$ cat src/rtl/pipelined_divider_vr.sv
// Pipelined restoring integer divider with valid/ready handshake.
// Signed or unsigned per operation, in-order results with a sideband tag,
// defined divide-by-zero results. Define DIVIDER_PERF_CNT_EN to add the
// perf_ops / perf_stall counters.
module pipelined_divider_vr #(
  parameter int WIDTH  = 32,
  parameter int STAGES = 8,
  parameter int TAG_W  = 4
) (
  input  logic             clk,
  input  logic             reset,
  input  logic             in_valid,
  output logic             in_ready,
  input  logic             in_signed,
  input  logic [WIDTH-1:0] in_dividend,
  input  logic [WIDTH-1:0] in_divisor,
  input  logic [TAG_W-1:0] in_tag,
  output logic             out_valid,
  input  logic             out_ready,
  output logic [WIDTH-1:0] out_quotient,
  output logic [WIDTH-1:0] out_remainder,
  output logic [TAG_W-1:0] out_tag,
  output logic             out_div_by_zero
`ifdef DIVIDER_PERF_CNT_EN
  ,
  output logic [31:0]      perf_ops,
  output logic [31:0]      perf_stall
`endif
);

  localparam int BASE_BITS = WIDTH / STAGES;
  localparam int LAST_BITS = BASE_BITS + (WIDTH % STAGES);
  localparam int NP        = (STAGES > 1) ? STAGES - 1 : 1;
  localparam int LS        = STAGES - 1;

  // Two's-complement negate when neg is set; used for operand magnitudes and result signs.
  function automatic logic [WIDTH-1:0] cond_negate(input logic [WIDTH-1:0] v, input logic neg);
    logic signed [WIDTH-1:0] sv;
    sv = v;
    return neg ? -sv : sv;
  endfunction

  logic advance;

  // Operand conditioning ahead of stage 0
  logic             sd, sv;
  logic [WIDTH-1:0] mag_dvd, mag_dvs;

  // Per-stage combinational results (index s = state after stage s)
  logic             valid_d [STAGES];
  logic [WIDTH:0]   rem_d   [STAGES];
  logic [WIDTH-1:0] qd_d    [STAGES];
  logic [WIDTH-1:0] dvs_d   [STAGES];
  logic [WIDTH-1:0] dvd_d   [STAGES];
  logic             qneg_d  [STAGES];
  logic             rneg_d  [STAGES];
  logic             dz_d    [STAGES];
  logic [TAG_W-1:0] tag_d   [STAGES];

  // Inter-stage registers; the last stage lands directly in the output registers
  logic             valid_q [NP];
  logic [WIDTH:0]   rem_q   [NP];
  logic [WIDTH-1:0] qd_q    [NP];
  logic [WIDTH-1:0] dvs_q   [NP];
  logic [WIDTH-1:0] dvd_q   [NP];
  logic             qneg_q  [NP];
  logic             rneg_q  [NP];
  logic             dz_q    [NP];
  logic [TAG_W-1:0] tag_q   [NP];

  logic             out_valid_q, out_valid_d;
  logic [WIDTH-1:0] out_quotient_q, out_quotient_d;
  logic [WIDTH-1:0] out_remainder_q, out_remainder_d;
  logic [TAG_W-1:0] out_tag_q, out_tag_d;
  logic             out_div_by_zero_q, out_div_by_zero_d;

  assign advance  = !out_valid_q || out_ready;
  assign in_ready = advance;

  // Sign extraction and operand magnitudes
  always_comb begin
    sd      = in_signed & in_dividend[WIDTH-1];
    sv      = in_signed & in_divisor[WIDTH-1];
    mag_dvd = cond_negate(in_dividend, sd);
    mag_dvs = cond_negate(in_divisor, sv);
  end

  // Restoring division, MSB first: each stage consumes its share of dividend bits
  always_comb begin
    logic [WIDTH:0]   rem;
    logic [WIDTH-1:0] qd;
    int               prev;
    int               nb;
    for (int s = 0; s < STAGES; s++) begin
      prev = (s > 0) ? s - 1 : 0;
      if (s == 0) begin
        valid_d[s] = in_valid;
        rem        = '0;
        qd         = mag_dvd;
        dvs_d[s]   = mag_dvs;
        dvd_d[s]   = in_dividend;
        qneg_d[s]  = sd ^ sv;
        rneg_d[s]  = sd;
        dz_d[s]    = (in_divisor == '0);
        tag_d[s]   = in_tag;
      end else begin
        valid_d[s] = valid_q[prev];
        rem        = rem_q[prev];
        qd         = qd_q[prev];
        dvs_d[s]   = dvs_q[prev];
        dvd_d[s]   = dvd_q[prev];
        qneg_d[s]  = qneg_q[prev];
        rneg_d[s]  = rneg_q[prev];
        dz_d[s]    = dz_q[prev];
        tag_d[s]   = tag_q[prev];
      end
      nb = (s == STAGES - 1) ? LAST_BITS : BASE_BITS;
      for (int b = 0; b < WIDTH; b++) begin
        if (b < nb) begin
          rem = {rem[WIDTH-1:0], qd[WIDTH-1]};
          qd  = {qd[WIDTH-2:0], 1'b0};
          if (rem >= {1'b0, dvs_d[s]}) begin
            rem   = rem - {1'b0, dvs_d[s]};
            qd[0] = 1'b1;
          end
        end
      end
      rem_d[s] = rem;
      qd_d[s]  = qd;
    end
  end

  // Sign and divide-by-zero fixup on the last stage's result; hold while stalled
  always_comb begin
    out_valid_d       = out_valid_q;
    out_quotient_d    = out_quotient_q;
    out_remainder_d   = out_remainder_q;
    out_tag_d         = out_tag_q;
    out_div_by_zero_d = out_div_by_zero_q;
    if (advance) begin
      out_valid_d = valid_d[LS];
      if (valid_d[LS]) begin
        out_quotient_d    = dz_d[LS] ? '1 : cond_negate(qd_d[LS], qneg_d[LS]);
        out_remainder_d   = dz_d[LS] ? dvd_d[LS] : cond_negate(rem_d[LS][WIDTH-1:0], rneg_d[LS]);
        out_tag_d         = tag_d[LS];
        out_div_by_zero_d = dz_d[LS];
      end
    end
  end

  // Stage valid bits: cleared by reset so in-flight work is discarded
  always_ff @(posedge clk) begin
    if (reset) begin
      for (int s = 0; s < NP; s++) valid_q[s] <= 1'b0;
    end else if (advance) begin
      for (int s = 0; s < STAGES - 1; s++) valid_q[s] <= valid_d[s];
    end
  end

  // Stage data registers shift with the valid bits
  always_ff @(posedge clk) begin
    if (advance) begin
      for (int s = 0; s < STAGES - 1; s++) begin
        rem_q[s]  <= rem_d[s];
        qd_q[s]   <= qd_d[s];
        dvs_q[s]  <= dvs_d[s];
        dvd_q[s]  <= dvd_d[s];
        qneg_q[s] <= qneg_d[s];
        rneg_q[s] <= rneg_d[s];
        dz_q[s]   <= dz_d[s];
        tag_q[s]  <= tag_d[s];
      end
    end
  end

  // Output registers, zeroed by reset
  always_ff @(posedge clk) begin
    if (reset) begin
      out_valid_q       <= 1'b0;
      out_quotient_q    <= '0;
      out_remainder_q   <= '0;
      out_tag_q         <= '0;
      out_div_by_zero_q <= 1'b0;
    end else begin
      out_valid_q       <= out_valid_d;
      out_quotient_q    <= out_quotient_d;
      out_remainder_q   <= out_remainder_d;
      out_tag_q         <= out_tag_d;
      out_div_by_zero_q <= out_div_by_zero_d;
    end
  end

  assign out_valid       = out_valid_q;
  assign out_quotient    = out_quotient_q;
  assign out_remainder   = out_remainder_q;
  assign out_tag         = out_tag_q;
  assign out_div_by_zero = out_div_by_zero_q;

`ifdef DIVIDER_PERF_CNT_EN
  logic [31:0] perf_ops_q, perf_ops_d;
  logic [31:0] perf_stall_q, perf_stall_d;

  // Completed-result and back-pressure cycle counts, wrapping naturally
  always_comb begin
    perf_ops_d   = perf_ops_q + ((out_valid_q && out_ready) ? 32'd1 : 32'd0);
    perf_stall_d = perf_stall_q + ((out_valid_q && !out_ready) ? 32'd1 : 32'd0);
  end

  // Counter registers
  always_ff @(posedge clk) begin
    if (reset) begin
      perf_ops_q   <= '0;
      perf_stall_q <= '0;
    end else begin
      perf_ops_q   <= perf_ops_d;
      perf_stall_q <= perf_stall_d;
    end
  end

  assign perf_ops   = perf_ops_q;
  assign perf_stall = perf_stall_q;
`endif

endmodule
$ cat config.mk
export PLATFORM = asap7
export DESIGN_NAME = pipelined_divider_vr
export DESIGN_NICKNAME = d
export VERILOG_FILES = /design/src/rtl/pipelined_divider_vr.sv
export SDC_FILE = /design/constraint.sdc
export NUM_CORES = 2
export LEC_CHECK = 0
export BUFFER_PORTS_ARGS = -buffer_cell BUFx4_ASAP7_75t_R
export CORE_MARGIN = 0.75
export CORE_UTILIZATION = 67
export CORNER = BC
export CTS_BUF_LIST = BUFx2_ASAP7_75t_R
export CTS_CLUSTER_DIAMETER = 30
export CTS_CLUSTER_SIZE = 10
export DETAILED_ROUTE_END_ITERATION = 8
export PLACE_DENSITY = 0.91
export SETUP_SLACK_MARGIN = 30.0
export SLEW_MARGIN = 15
export SYNTH_ARGS = -nofsm -noshare
export SYNTH_HDL_FRONTEND = slang
export SYNTH_SLANG_ARGS = --single-unit
$ cat constraint.sdc
# times in ps, capacitances in fF
create_clock -name clk -period 1880 [get_ports clk]
set_input_delay 0 -clock clk [delete_from_list [all_inputs] [get_ports clk]]
set_output_delay 0 -clock clk [all_outputs]
set_load 5 [all_outputs]
$ cat asap7_excerpts/config.mk
# Excerpt of asap7/config.mk
# A value set with ?= is a default, which the design's own settings replace.
export DONT_USE_CELLS          = *x1p*_ASAP7* *xp*_ASAP7*
export DONT_USE_CELLS          += SDF* ICG*
export MIN_ROUTING_LAYER       ?= M2
export MIN_CLK_ROUTING_LAYER   ?= M4
export MAX_ROUTING_LAYER       ?= M7
$ cat asap7_excerpts/tech.lef
# Excerpt of asap7/lef/asap7_tech_1x_201209.lef
LAYER M1
  TYPE ROUTING ;
  DIRECTION VERTICAL ;
  PITCH 0.036 ;
  WIDTH 0.018 ;
END M1
LAYER M2
  TYPE ROUTING ;
  DIRECTION HORIZONTAL ;
  WIDTH 0.018 ;
  PITCH 0.045 0.036 ;
END M2
LAYER M3
  TYPE ROUTING ;
  DIRECTION VERTICAL ;
  PITCH 0.036 ;
  WIDTH 0.018 ;
END M3
LAYER M4
  TYPE ROUTING ;
  DIRECTION HORIZONTAL ;
  PITCH 0.048 ;
  WIDTH 0.024 ;
END M4
LAYER M5
  TYPE ROUTING ;
  DIRECTION VERTICAL ;
  PITCH 0.048 ;
  WIDTH 0.024 ;
END M5
LAYER M6
  TYPE ROUTING ;
  DIRECTION HORIZONTAL ;
  PITCH 0.064 ;
  WIDTH 0.032 ;
END M6
LAYER M7
  TYPE ROUTING ;
  DIRECTION VERTICAL ;
  PITCH 0.064 ;
  WIDTH 0.032 ;
  TYPE ROUTING ;
  DIRECTION VERTICAL ;
END M7
# Excerpt of asap7/lef/asap7sc7p5t_28_R_1x_220121a.lef
SITE asap7sc7p5t
  CLASS CORE ;
  SIZE 0.054 BY 0.270 ;
END asap7sc7p5t
$ cat asap7_excerpts/setRC.tcl
# Excerpt of asap7/setRC.tcl
# Resistance in kohm and capacitance in fF, per um of wire. Final timing uses extracted values instead.
set_layer_rc -layer M2 -resistance 4.62311E-02 -capacitance 1.84542E-01
set_layer_rc -layer M3 -resistance 3.63251E-02 -capacitance 1.53955E-01
set_layer_rc -layer M4 -resistance 2.03083E-02 -capacitance 1.89434E-01
set_layer_rc -layer M5 -resistance 1.93005E-02 -capacitance 1.71593E-01
set_layer_rc -layer M6 -resistance 1.18619E-02 -capacitance 1.76146E-01
set_layer_rc -layer M7 -resistance 1.25311E-02 -capacitance 1.47030E-01
set_wire_rc -signal -resistance 3.23151E-02 -capacitance 1.73323E-01
set_wire_rc -clock -resistance 5.13971E-02 -capacitance 1.44549E-01
$ cat asap7_excerpts/cells.lib
/* An excerpt, not the whole library; the values are those that the flow read. It holds, for a
   selection of cell families, the type with the most total area after synthesis. It also covers
   part of the worst setup path after synthesis. Delay tables are given for some arcs of that path,
   cut to the rows and columns near its slews and loads. The other tables are samples, cut to their
   first index points. All files have the units and conditions of the first. Everything else is left
   out. */
/* asap7/lib/NLDM/asap7sc7p5t_AO_RVT_FF_nldm_211120.lib.gz */
library (asap7sc7p5t_AO_RVT_FF_nldm_211120) {
  delay_model : table_lookup;
  capacitive_load_unit (1,ff);
  leakage_power_unit : "1pW";
  time_unit : "1ps";
  voltage_unit : "1V";
  input_threshold_pct_fall : 50;
  input_threshold_pct_rise : 50;
  nom_temperature : 0;
  nom_voltage : 0.77;
  output_threshold_pct_fall : 50;
  output_threshold_pct_rise : 50;
  slew_lower_threshold_pct_fall : 10;
  slew_lower_threshold_pct_rise : 10;
  slew_upper_threshold_pct_fall : 90;
  slew_upper_threshold_pct_rise : 90;
  operating_conditions (PVT_0P77V_0C) {
    process : 1;
    temperature : 0;
    voltage : 0.77;
  }
  lu_table_template (delay_template_7x7_x1) {
    variable_1 : input_net_transition;
    variable_2 : total_output_net_capacitance;
  }
  cell (AO21x1_ASAP7_75t_R) {
    area : 0.08748;
    leakage_power () {
      value : 82.0151;
    }
    pin (Y) {
      direction : output;
      function : "(A1 * A2) + (B)";
      timing () {
        related_pin : "A1";
        timing_sense : positive_unate;
        timing_type : combinational;
        cell_rise (delay_template_7x7_x1) {
          index_1 ("10, 20, 40");
          index_2 ("0.72, 1.44, 2.88");
          values ( \
            "13.1817, 15.4555, 19.5162", \
            "14.6324, 16.9478, 21.0517", \
            "16.6418, 18.9863, 23.1403" \
          );
        }
      }
    }
    pin (A1) {
      direction : input;
      capacitance : 0.620008;
      rise_capacitance : 0.620008;
      fall_capacitance : 0.611597;
    }
    pin (A2) {
      direction : input;
      capacitance : 0.634173;
      rise_capacitance : 0.634173;
      fall_capacitance : 0.634001;
    }
    pin (B) {
      direction : input;
      capacitance : 0.634463;
      rise_capacitance : 0.626818;
      fall_capacitance : 0.634463;
    }
  }
}
/* asap7/lib/NLDM/asap7sc7p5t_INVBUF_RVT_FF_nldm_220122.lib.gz */
library (asap7sc7p5t_INVBUF_RVT_FF_nldm_211120) {
  lu_table_template (delay_template_7x7_x1) {
    variable_1 : input_net_transition;
    variable_2 : total_output_net_capacitance;
  }
  cell (BUFx2_ASAP7_75t_R) {
    area : 0.0729;
    pin (Y) {
      direction : output;
      function : "A";
      timing () {
        related_pin : "A";
        timing_sense : positive_unate;
        timing_type : combinational;
        cell_rise (delay_template_7x7_x1) {
          index_1 ("5, 10, 20, 40");
          index_2 ("2.88, 5.76, 11.52");
          values ( \
            "15.1458, 19.2469, 27.0069", \
            "16.6819, 20.7855, 28.5441", \
            "19.4002, 23.4934, 31.2509", \
            "23.184, 27.2907, 35.1222" \
          );
        }
      }
    }
    pin (A) {
      direction : input;
      capacitance : 0.577042;
      rise_capacitance : 0.577042;
      fall_capacitance : 0.576706;
    }
  }
  cell (INVx1_ASAP7_75t_R) {
    area : 0.04374;
    pin (Y) {
      direction : output;
      function : "!A";
      timing () {
        related_pin : "A";
        timing_sense : negative_unate;
        timing_type : combinational;
        cell_fall (delay_template_7x7_x1) {
          index_1 ("20, 40, 80, 160");
          index_2 ("1.44, 2.88, 5.76, 11.52, 23.04");
          values ( \
            "10.1602, 14.3589, 21.2492, 34.4354, 61.0358", \
            "13.0167, 18.6943, 27.2499, 40.9069, 67.4718", \
            "16.525, 24.021, 35.6269, 53.035, 80.1167", \
            "20.6049, 30.6629, 45.8437, 69.4384, 104.651" \
          );
        }
      }
    }
    pin (A) {
      direction : input;
      capacitance : 0.683716;
      rise_capacitance : 0.683678;
      fall_capacitance : 0.683716;
    }
  }
}
/* asap7/lib/NLDM/asap7sc7p5t_SIMPLE_RVT_FF_nldm_211120.lib.gz */
library (asap7sc7p5t_SIMPLE_RVT_FF_nldm_250407) {
  lu_table_template (delay_template_7x7) {
    variable_1 : input_net_transition;
    variable_2 : total_output_net_capacitance;
  }
  power_lut_template (power_template_7x7) {
    variable_1 : input_transition_time;
    variable_2 : total_output_net_capacitance;
  }
  cell (AND2x2_ASAP7_75t_R) {
    area : 0.08748;
    cell_leakage_power : 91.3895;
    leakage_power () {
      value : 91.3895;
    }
    pin (Y) {
      direction : output;
      function : "(A * B)";
      timing () {
        related_pin : "A";
        timing_sense : positive_unate;
        timing_type : combinational;
        cell_rise (delay_template_7x7) {
          index_1 ("10, 20, 40");
          index_2 ("1.44, 2.88");
          values ( \
            "15.6383, 18.1461", \
            "17.3846, 19.9057", \
            "19.8962, 22.4671" \
          );
        }
      }
    }
    pin (A) {
      direction : input;
      capacitance : 0.565527;
      rise_capacitance : 0.565527;
      fall_capacitance : 0.554236;
    }
    pin (B) {
      direction : input;
      capacitance : 0.577011;
      rise_capacitance : 0.576139;
      fall_capacitance : 0.577011;
    }
  }
  cell (OR5x1_ASAP7_75t_R) {
    area : 0.11664;
    pin (Y) {
      direction : output;
      function : "(A) + (B) + (C) + (D) + (E)";
      timing () {
        related_pin : "E";
        timing_sense : positive_unate;
        timing_type : combinational;
        cell_fall (delay_template_7x7) {
          index_1 ("10, 20, 40");
          index_2 ("0.72, 1.44");
          values ( \
            "32.3439, 35.5111", \
            "33.7983, 36.968", \
            "36.176, 39.3605" \
          );
        }
      }
    }
    pin (A) {
      direction : input;
      capacitance : 0.56734;
      rise_capacitance : 0.56734;
      fall_capacitance : 0.565436;
    }
    pin (B) {
      direction : input;
      capacitance : 0.522478;
      rise_capacitance : 0.511084;
      fall_capacitance : 0.522478;
    }
    pin (C) {
      direction : input;
      capacitance : 0.520474;
      rise_capacitance : 0.508527;
      fall_capacitance : 0.520474;
    }
    pin (D) {
      direction : input;
      capacitance : 0.52088;
      rise_capacitance : 0.508005;
      fall_capacitance : 0.52088;
    }
    pin (E) {
      direction : input;
      capacitance : 0.561649;
      rise_capacitance : 0.547954;
      fall_capacitance : 0.561649;
    }
  }
  cell (XNOR2x2_ASAP7_75t_R) {
    area : 0.16038;
    cell_leakage_power : 154.365;
    leakage_power () {
      value : 154.365;
    }
    pin (Y) {
      direction : output;
      function : "(A * B) + (!A * !B)";
      timing () {
        related_pin : "B";
        timing_sense : non_unate;
        timing_type : combinational;
        cell_rise (delay_template_7x7) {
          index_1 ("5, 10, 20, 40");
          index_2 ("1.44, 2.88, 5.76");
          values ( \
            "20.2804, 22.5535, 26.6155", \
            "21.748, 24.0141, 28.081", \
            "24.3823, 26.647, 30.717", \
            "27.984, 30.251, 34.3231" \
          );
        }
      }
      internal_power () {
        related_pin : "B";
        rise_power (power_template_7x7) {
          index_1 ("5, 10");
          index_2 ("1.44, 2.88");
          values ( \
            "1.28126, 1.30148", \
            "1.26902, 1.28803" \
          );
        }
      }
    }
    pin (A) {
      direction : input;
      capacitance : 1.08224;
      rise_capacitance : 1.07583;
      fall_capacitance : 1.08224;
    }
    pin (B) {
      direction : input;
      capacitance : 1.01434;
      rise_capacitance : 1.01434;
      fall_capacitance : 0.918217;
    }
  }
}
/* asap7/lib/NLDM/asap7sc7p5t_SEQ_RVT_FF_nldm_220123.lib */
library (asap7sc7p5t_SEQ_RVT_FF_nldm_220123) {
  lu_table_template (delay_template_7x7) {
    variable_1 : input_net_transition;
    variable_2 : total_output_net_capacitance;
  }
  power_lut_template (passive_power_template_7x1) {
    variable_1 : input_transition_time;
  }
  cell (DFFHQNx1_ASAP7_75t_R) {
    area : 0.2916;
    leakage_power () {
      value : 150.698;
    }
    pin (QN) {
      direction : output;
      function : "IQN";
      timing () {
        related_pin : "CLK";
        timing_sense : non_unate;
        timing_type : rising_edge;
        cell_rise (delay_template_7x7) {
          index_1 ("5, 10");
          index_2 ("1.44, 2.88");
          values ( \
            "37.0862, 42.5329", \
            "38.6193, 44.0722" \
          );
        }
      }
    }
    pin (CLK) {
      direction : input;
      capacitance : 0.52201;
      rise_capacitance : 0.517449;
      fall_capacitance : 0.52201;
      internal_power () {
        when : "(!D * !QN)";
        fall_power (passive_power_template_7x1) {
          index_1 ("5, 10, 20");
          values ( \
            "0.729938, 0.724046, 0.718802" \
          );
        }
      }
    }
    pin (D) {
      direction : input;
      capacitance : 0.62135;
      rise_capacitance : 0.62135;
      fall_capacitance : 0.619256;
    }
    ff (IQN,IQNN) {
      clocked_on : "CLK";
      next_state : "!D";
    }
  }
}
======== Word level (Yosys, flattened, before mapping) ========
Memory sizes are Yosys's and may differ from the RTL's. A register that Yosys moved wholly into a read port is not among the register bits.
Index checks and enable logic that the tools add are counted.
storage, ports and cells
  flip-flop bits (word level) ............. 66
  memory bits (writable) .................. 959
  output and inout bits ................... 71
  word-level logic and storage cells ...... 178
  memories kept ........................... 9
cells by class
  add/subtract/negate cells ............... 36
  magnitude comparators ................... 32
  mux-type cells .......................... 83
  bitwise operators ....................... 10
  reduce and logical (&&, ||, !) cells .... 4
memory list
  name             depth  width  rd ports  clocked after memory_dff  write ports  RTL line  text
  rem_q            7      33     7         0                         7            62        logic [WIDTH:0] rem_q [NP];
  dvd_q            7      32     7         0                         7            65        logic [WIDTH-1:0] dvd_q [NP];
  dvs_q            7      32     7         0                         7            64        logic [WIDTH-1:0] dvs_q [NP];
  qd_q             7      32     7         0                         7            63        logic [WIDTH-1:0] qd_q [NP];
  tag_q            7      4      7         1                         7            69        logic [TAG_W-1:0] tag_q [NP];
  dz_q             7      1      7         0                         7            68        logic dz_q [NP];
  3 more memories  --     --     --        --                        --           --
operator list
  kind                                          count
  greater-or-equal comparator 33 x 32 -> 1 bit  31
  two-way mux 32 bit                            31
  subtractor 32 bit                             24
  two-way mux 33 bit                            7
  subtractor 33 x 32 -> 33 bit                  7
  negator 32 bit                                4
  two-way mux 1 bit                             45
  greater-or-equal comparator 1 x 32 -> 1 bit   1
  zero test 32 bit                              1
  subtractor 1 x 32 -> 32 bit                   1
  bitwise OR 1 bit                              7
  AND 1 bit                                     2
  AND reduction 2 bit                           1
  zero test 1 bit                               1
  logical OR 1 bit                              1
  XOR 1 bit                                     1

======== Longest topological paths before layout ========
An unclocked memory read counts as a cell.
  depth after elaboration ................. 12
  depth in mapped cells ................... 53
  gate-level depth less buffers ........... 46

======== Worst setup path after synthesis ========
OpenSTA, ideal clock, no wires.
  kind .................................... register to register
  start ................................... memory dvs_q[4][1]
  end ..................................... memory rem_q[5][19] (netlist name)
  library setup time ...................... 15.1 ps
  arrival ................................. 1188.5 ps
  required time ........................... 1864.9 ps
  setup slack ............................. 676.5 ps
  stages on the path, launching flop included .. 52
  path buffers ............................ 9
  cell sequence ........................... DFFHQNx1 > BUFx2 > INVx1 > FAx1 > INVx1 > FAx1 > MAJx2 > MAJx2 > AO221x1 > AO21x1 > AO21x1 > BUFx2 > AOI211x1 > BUFx2 > BUFx2 > AND3x1 > OR4x1 > NOR2x1 > (+16 left out) > AOI211x1 > OR3x1 > OA21x2 > OA31x2 > XNOR2x2 > NAND2x1 > XNOR2x2 > XNOR2x2 > AND2x2 > NAND2x1 > OR5x1 > AOI22x1 > AO221x1 > BUFx2 > BUFx2 > AND2x2 > XNOR2x2 > OA21x2
RTL lines
  item             RTL line
  start, declared  64
  end, declared    62

======== Cells and area after synthesis, for the excerpt's cell types ========
cells by type
  cell                           count  area (um^2)
  DFFHQNx1                       987    287.809
  XNOR2x2                        1494   239.608
  AND2x2                         1534   134.194
  AO21x1                         1294   113.199
  BUFx2                          888    64.735
  INVx1                          840    36.742
  OR5x1                          66     7.698
  types not in the excerpt (51)  8326   951.491
  all cells                      15429  1835.476

======== Slew, load and delay along the worst setup path after synthesis ========
OpenSTA, ideal clock, no wires.
start of the path
  kind .................................... register to register
  launch clock arrival .................... 0.0 ps
arc by arc
  cell            pins     edges       slew at the input (ps)  output load (fF)  cell delay (ps)  output arrival (ps)
  DFFHQNx1        CLK->QN  rise->rise  0.0                     2.29              38.7             38.7
  BUFx2           A->Y     rise->rise  22.4                    7.51              26.3             65.1
  INVx1           A->Y     rise->fall  25.3                    13.36             40.4             105.5
  FAx1            A->CON   fall->rise  67.5                    1.76              32.3             137.8
  INVx1           A->Y     rise->fall  44.3                    1.65              14.3             152.0
  FAx1            CI->CON  fall->rise  17.8                    2.16              25.0             177.0
  MAJx2           C->Y     rise->rise  42.8                    1.07              22.7             199.7
  MAJx2           C->Y     rise->rise  8.4                     2.22              19.3             219.0
  AO221x1         B1->Y    rise->rise  11.5                    3.73              28.1             247.1
  AO21x1          A2->Y    rise->rise  26.7                    3.39              24.7             271.8
  AO21x1          A1->Y    rise->rise  23.3                    0.58              14.5             286.3
  BUFx2           A->Y     rise->rise  7.4                     5.78              20.0             306.3
  (+28 left out)  --       --          --                      --                --               --
  XNOR2x2         B->Y     rise->fall  14.2                    3.16              29.6             977.4
  XNOR2x2         B->Y     fall->rise  13.1                    2.70              24.5             1002.0
  AND2x2          A->Y     rise->rise  12.9                    1.99              17.1             1019.1
  NAND2x1         A->Y     rise->fall  10.1                    1.79              8.9              1028.0
  OR5x1           E->Y     fall->fall  11.5                    1.33              35.3             1063.2
  AOI22x1         A2->Y    fall->rise  14.7                    0.53              10.5             1073.7
  AO221x1         C->Y     rise->rise  12.7                    0.58              15.4             1089.1
  BUFx2           A->Y     rise->rise  9.1                     5.13              19.6             1108.7
  BUFx2           A->Y     rise->rise  18.2                    9.25              27.7             1136.4
  AND2x2          A->Y     rise->rise  30.3                    1.01              17.9             1154.4
  XNOR2x2         B->Y     rise->rise  7.7                     0.65              19.8             1174.2
  OA21x2          A2->Y    rise->rise  6.8                     0.62              14.3             1188.5
at the end point
  arrival ................................. 1188.5 ps
  required time ........................... 1864.9 ps
  setup slack ............................. 676.5 ps

==> summary.md <==
| Metric | Value |
|---|---|
| FMAX | 609 MHz |
| Die Width | 53.8 um |
| Least-Margin Pin Slew | 364 ps |
| Post-Synthesis Cell Area | 1840 um^2 |
| DR WL/cell | 2.98 um |
| First-pass GRT wire length | 71300 um |
| Clock Skew | 19.1 ps |
| Total of max-cap violations | 0 |
| WP data required | 1979 ps |
| FF+latch count, synth | 987 |
| Crit Path Max Fanout | 76 |
| Antenna cells | 0 |
| Relative slew slack | -13.7% |
| Worst skew pair latency | 122 ps |
| Starting density of the core | 67.3% |
| CTS tree | built |
| Setup TNS | 0 ps |
| IO buf count | 143 |
| Library cells used by synthesis | 58 |
| Syn_nets | 15.5k |
| Most frequent cells in the layout | 1534 x AND2x2, 1494 x XNOR2x2, 1293 x AO21x1 |
| Area Overhead vs Synth | 1.57% |
| Initial drt markers | 4370 |
| Worst path max stage delay | 140 ps |
| Vias in the first global route | 131k |
| Most used cell, CP | AO21x1 |
| GRT overflow | 0 |
| Most common cell after layout, fill and taps aside | AND2x2 |
| Critical-path top delay cell | NAND2x1 |
| Final Hold Fails | 0 |
| # fillers | 12.1k |
| Crit start category | flip-flop |
| WP data arrival | 1742 ps |
| Routability cong. | 0.672 |
| Post-DP HPWL | 34400 um |
| Tightest Hold Check Type | in -> reg |
| Row Count | 193 |
| Io pins | 144 |
| CTS clk-pin slew, worst paths | 32 ps |
| Setup bufs post-CTS | 0 |
| Cells after Synth | 15.4k |
| Synth Flop Type | DFFHQNx1 |
| CTS H-tree lvls | 3 |
| Largest net degree at the start of global routing | 140 |
| Sequential share of the synthesized area | 15.7% |
| Failing checks | slew limit |
| Final setup fails | 0 |
| Period utilisation layout | 87.4% |
| Final Critical Period | 1643 ps |
| Fin. max-slew vios | 88 |
| Detail-routed via count per cell | 9.39 |
| Vias after detailed routing | 151k |
| Chip Height | 53.8 um |
| Residual DRC | 0 |
| Die area | 2900 um^2 |
| Critical setup path kind | reg -> reg |
| DR pass1 iterations | 7 |
| CORE AREA | 2730 um^2 |
| GRT Total Usage | 18.8% |
| Unrepaired setup endpoints after global routing | no |
| Avg Cell Area, Syn | 0.119 um^2 |
| Critical Path End Type | flip-flop |
| Share of layout cells above drive strength 1 | 44.5% |
| Clock Tree Buf Depth | 3 |
| Num Clock Sinks | 987 |
| Async SR Flop Fraction | 0% |
| Synthesis Warnings | 1 |
| Cts bufs inserted | 108 |
| Nets | 15.6k |
| Outcome | complete, but fails checks |
| Post-route ant nets | 0 |
| Routed WL | 47900 um |
| Root Driver | BUFx2 |
==> synth_stat cells, types with 188 or more instances <==
master	n	area [um^2]
NAND2x1	1216	106
AO221x1	188	27.4
BUFx2	888	64.7
DFFHQNx1	987	288
AND3x1	702	61.4
XNOR2x2	1494	240
NOR2x1	471	41.2
OR2x2	374	32.7
XOR2x2	235	37.7
AND2x2	1534	134
AO21x1	1294	113
OA21x2	868	88.6
AND4x1	315	32.1
OAI21x1	267	31.1
AOI21x1	649	75.7
INVx1	840	36.7
OR3x1	518	45.3
OA211x2	471	54.9
OR4x1	205	20.9
MAJx2	426	55.9
==> kinds of logic (layout without fill, tap and decap cells) <==
group,Yosys count,in the layout,synth area share (%)
AND/OR/NAND/NOR,5821,5821,29.7
adder cells (fa/ha/maj),458,458,3.40
buffers and inverters,1793,1887,5.90
AO/OA/AOI/OAI,4632,4632,30.2
flip-flops,987,987,15.7
XOR/XNOR,1738,1738,15.2
==> metal layers <==
layer  GRT usage [%]  vias up  wire length [um]
M7             0.229        -                66
M4              5.07     1981              7030
M2              40.1    80400             14400
M6            0.0425       27                45
M5              5.73       62              2370
M1                 -    54800                 -
M3              40.1    13900             24000
==> metrics by stage <==
| stage | hold WS (ps) | cell area (um^2) | utilization [%] | std cells | worst slack (ps) |
|---|---|---|---|---|---|
| final | 14.1 | 1860 | 68.4 | 16100 | 237 |
| after CTS | 0.00333 | 1860 | 68.4 | 16100 | 288 |
| after floorplan | 3.58 | 1840 | - | 15400 | 676 |
| after global routing | 4.00 | 1860 | 68.4 | 16100 | 216 |
| after detailed placement | 21.3 | 1800 | 66.0 | 15300 | 294 |
| after global placement | 21.0 | 1800 | 66.0 | 15300 | 314 |
==> sequential cells by signal, summed over array words and instances, names as in the netlist <==
| name | flops |
|---|---|
| dvd_q | 223 |
| dvs_q | 224 |
| dz_q | 7 |
| out_div_by_zero | 1 |
| out_quotient | 32 |
| out_remainder | 32 |
| out_tag | 4 |
| out_valid | 1 |
| qd_q | 218 |
| qneg_q | 7 |
| rem_q | 196 |
| rneg_q | 7 |
| tag_q | 28 |
| valid_q | 7 |
==> area by class of cell <==
class | instances | area [um^2] | area share, %
Clock buffer | 108 | 7.87 | 0.422
Clock inverter | 8 | 1.71 | 0.0915
Inverter | 844 | 37.0 | 1.99
Multi-Input combinational cell | 12600 | 1440 | 77.2
Sequential cell | 987 | 288 | 15.4
Tap cell | 581 | 16.9 | 0.909
Timing Repair Buffer | 927 | 73.6 | 3.95
==> critical path, delay by kind of cell (launching register included) <==
kind / cells / cell delay (ps)
flops: 1 / 91
simple gates: 12 / 572
buf+inv: 1 / 58
xor+xnor: 3 / 89
compound gates: 18 / 742
==> what timing repair did <==
| action | CTS | global route |
|---|---|---|
| endpoints found under the setup margin | 0 | 0 |
| hold endpoints to repair | 196 | 1 |
| hold buffers | 733 | 1 |
==> worst paths after layout <==
kind                   from          end  slack [ps]  cells after the start
max             dvs_q[3][3]  rem_q[4][7]         237                     34
min          in_divisor[31]      dz_q[0]          14                     11
max reg2reg     dvs_q[3][3]  rem_q[4][7]         237                     34
min reg2reg         dz_q[1]      dz_q[2]          25                      1
Power is not shown: default switching activity piles up to over one toggle a cycle in this logic, so the estimate is an artifact.
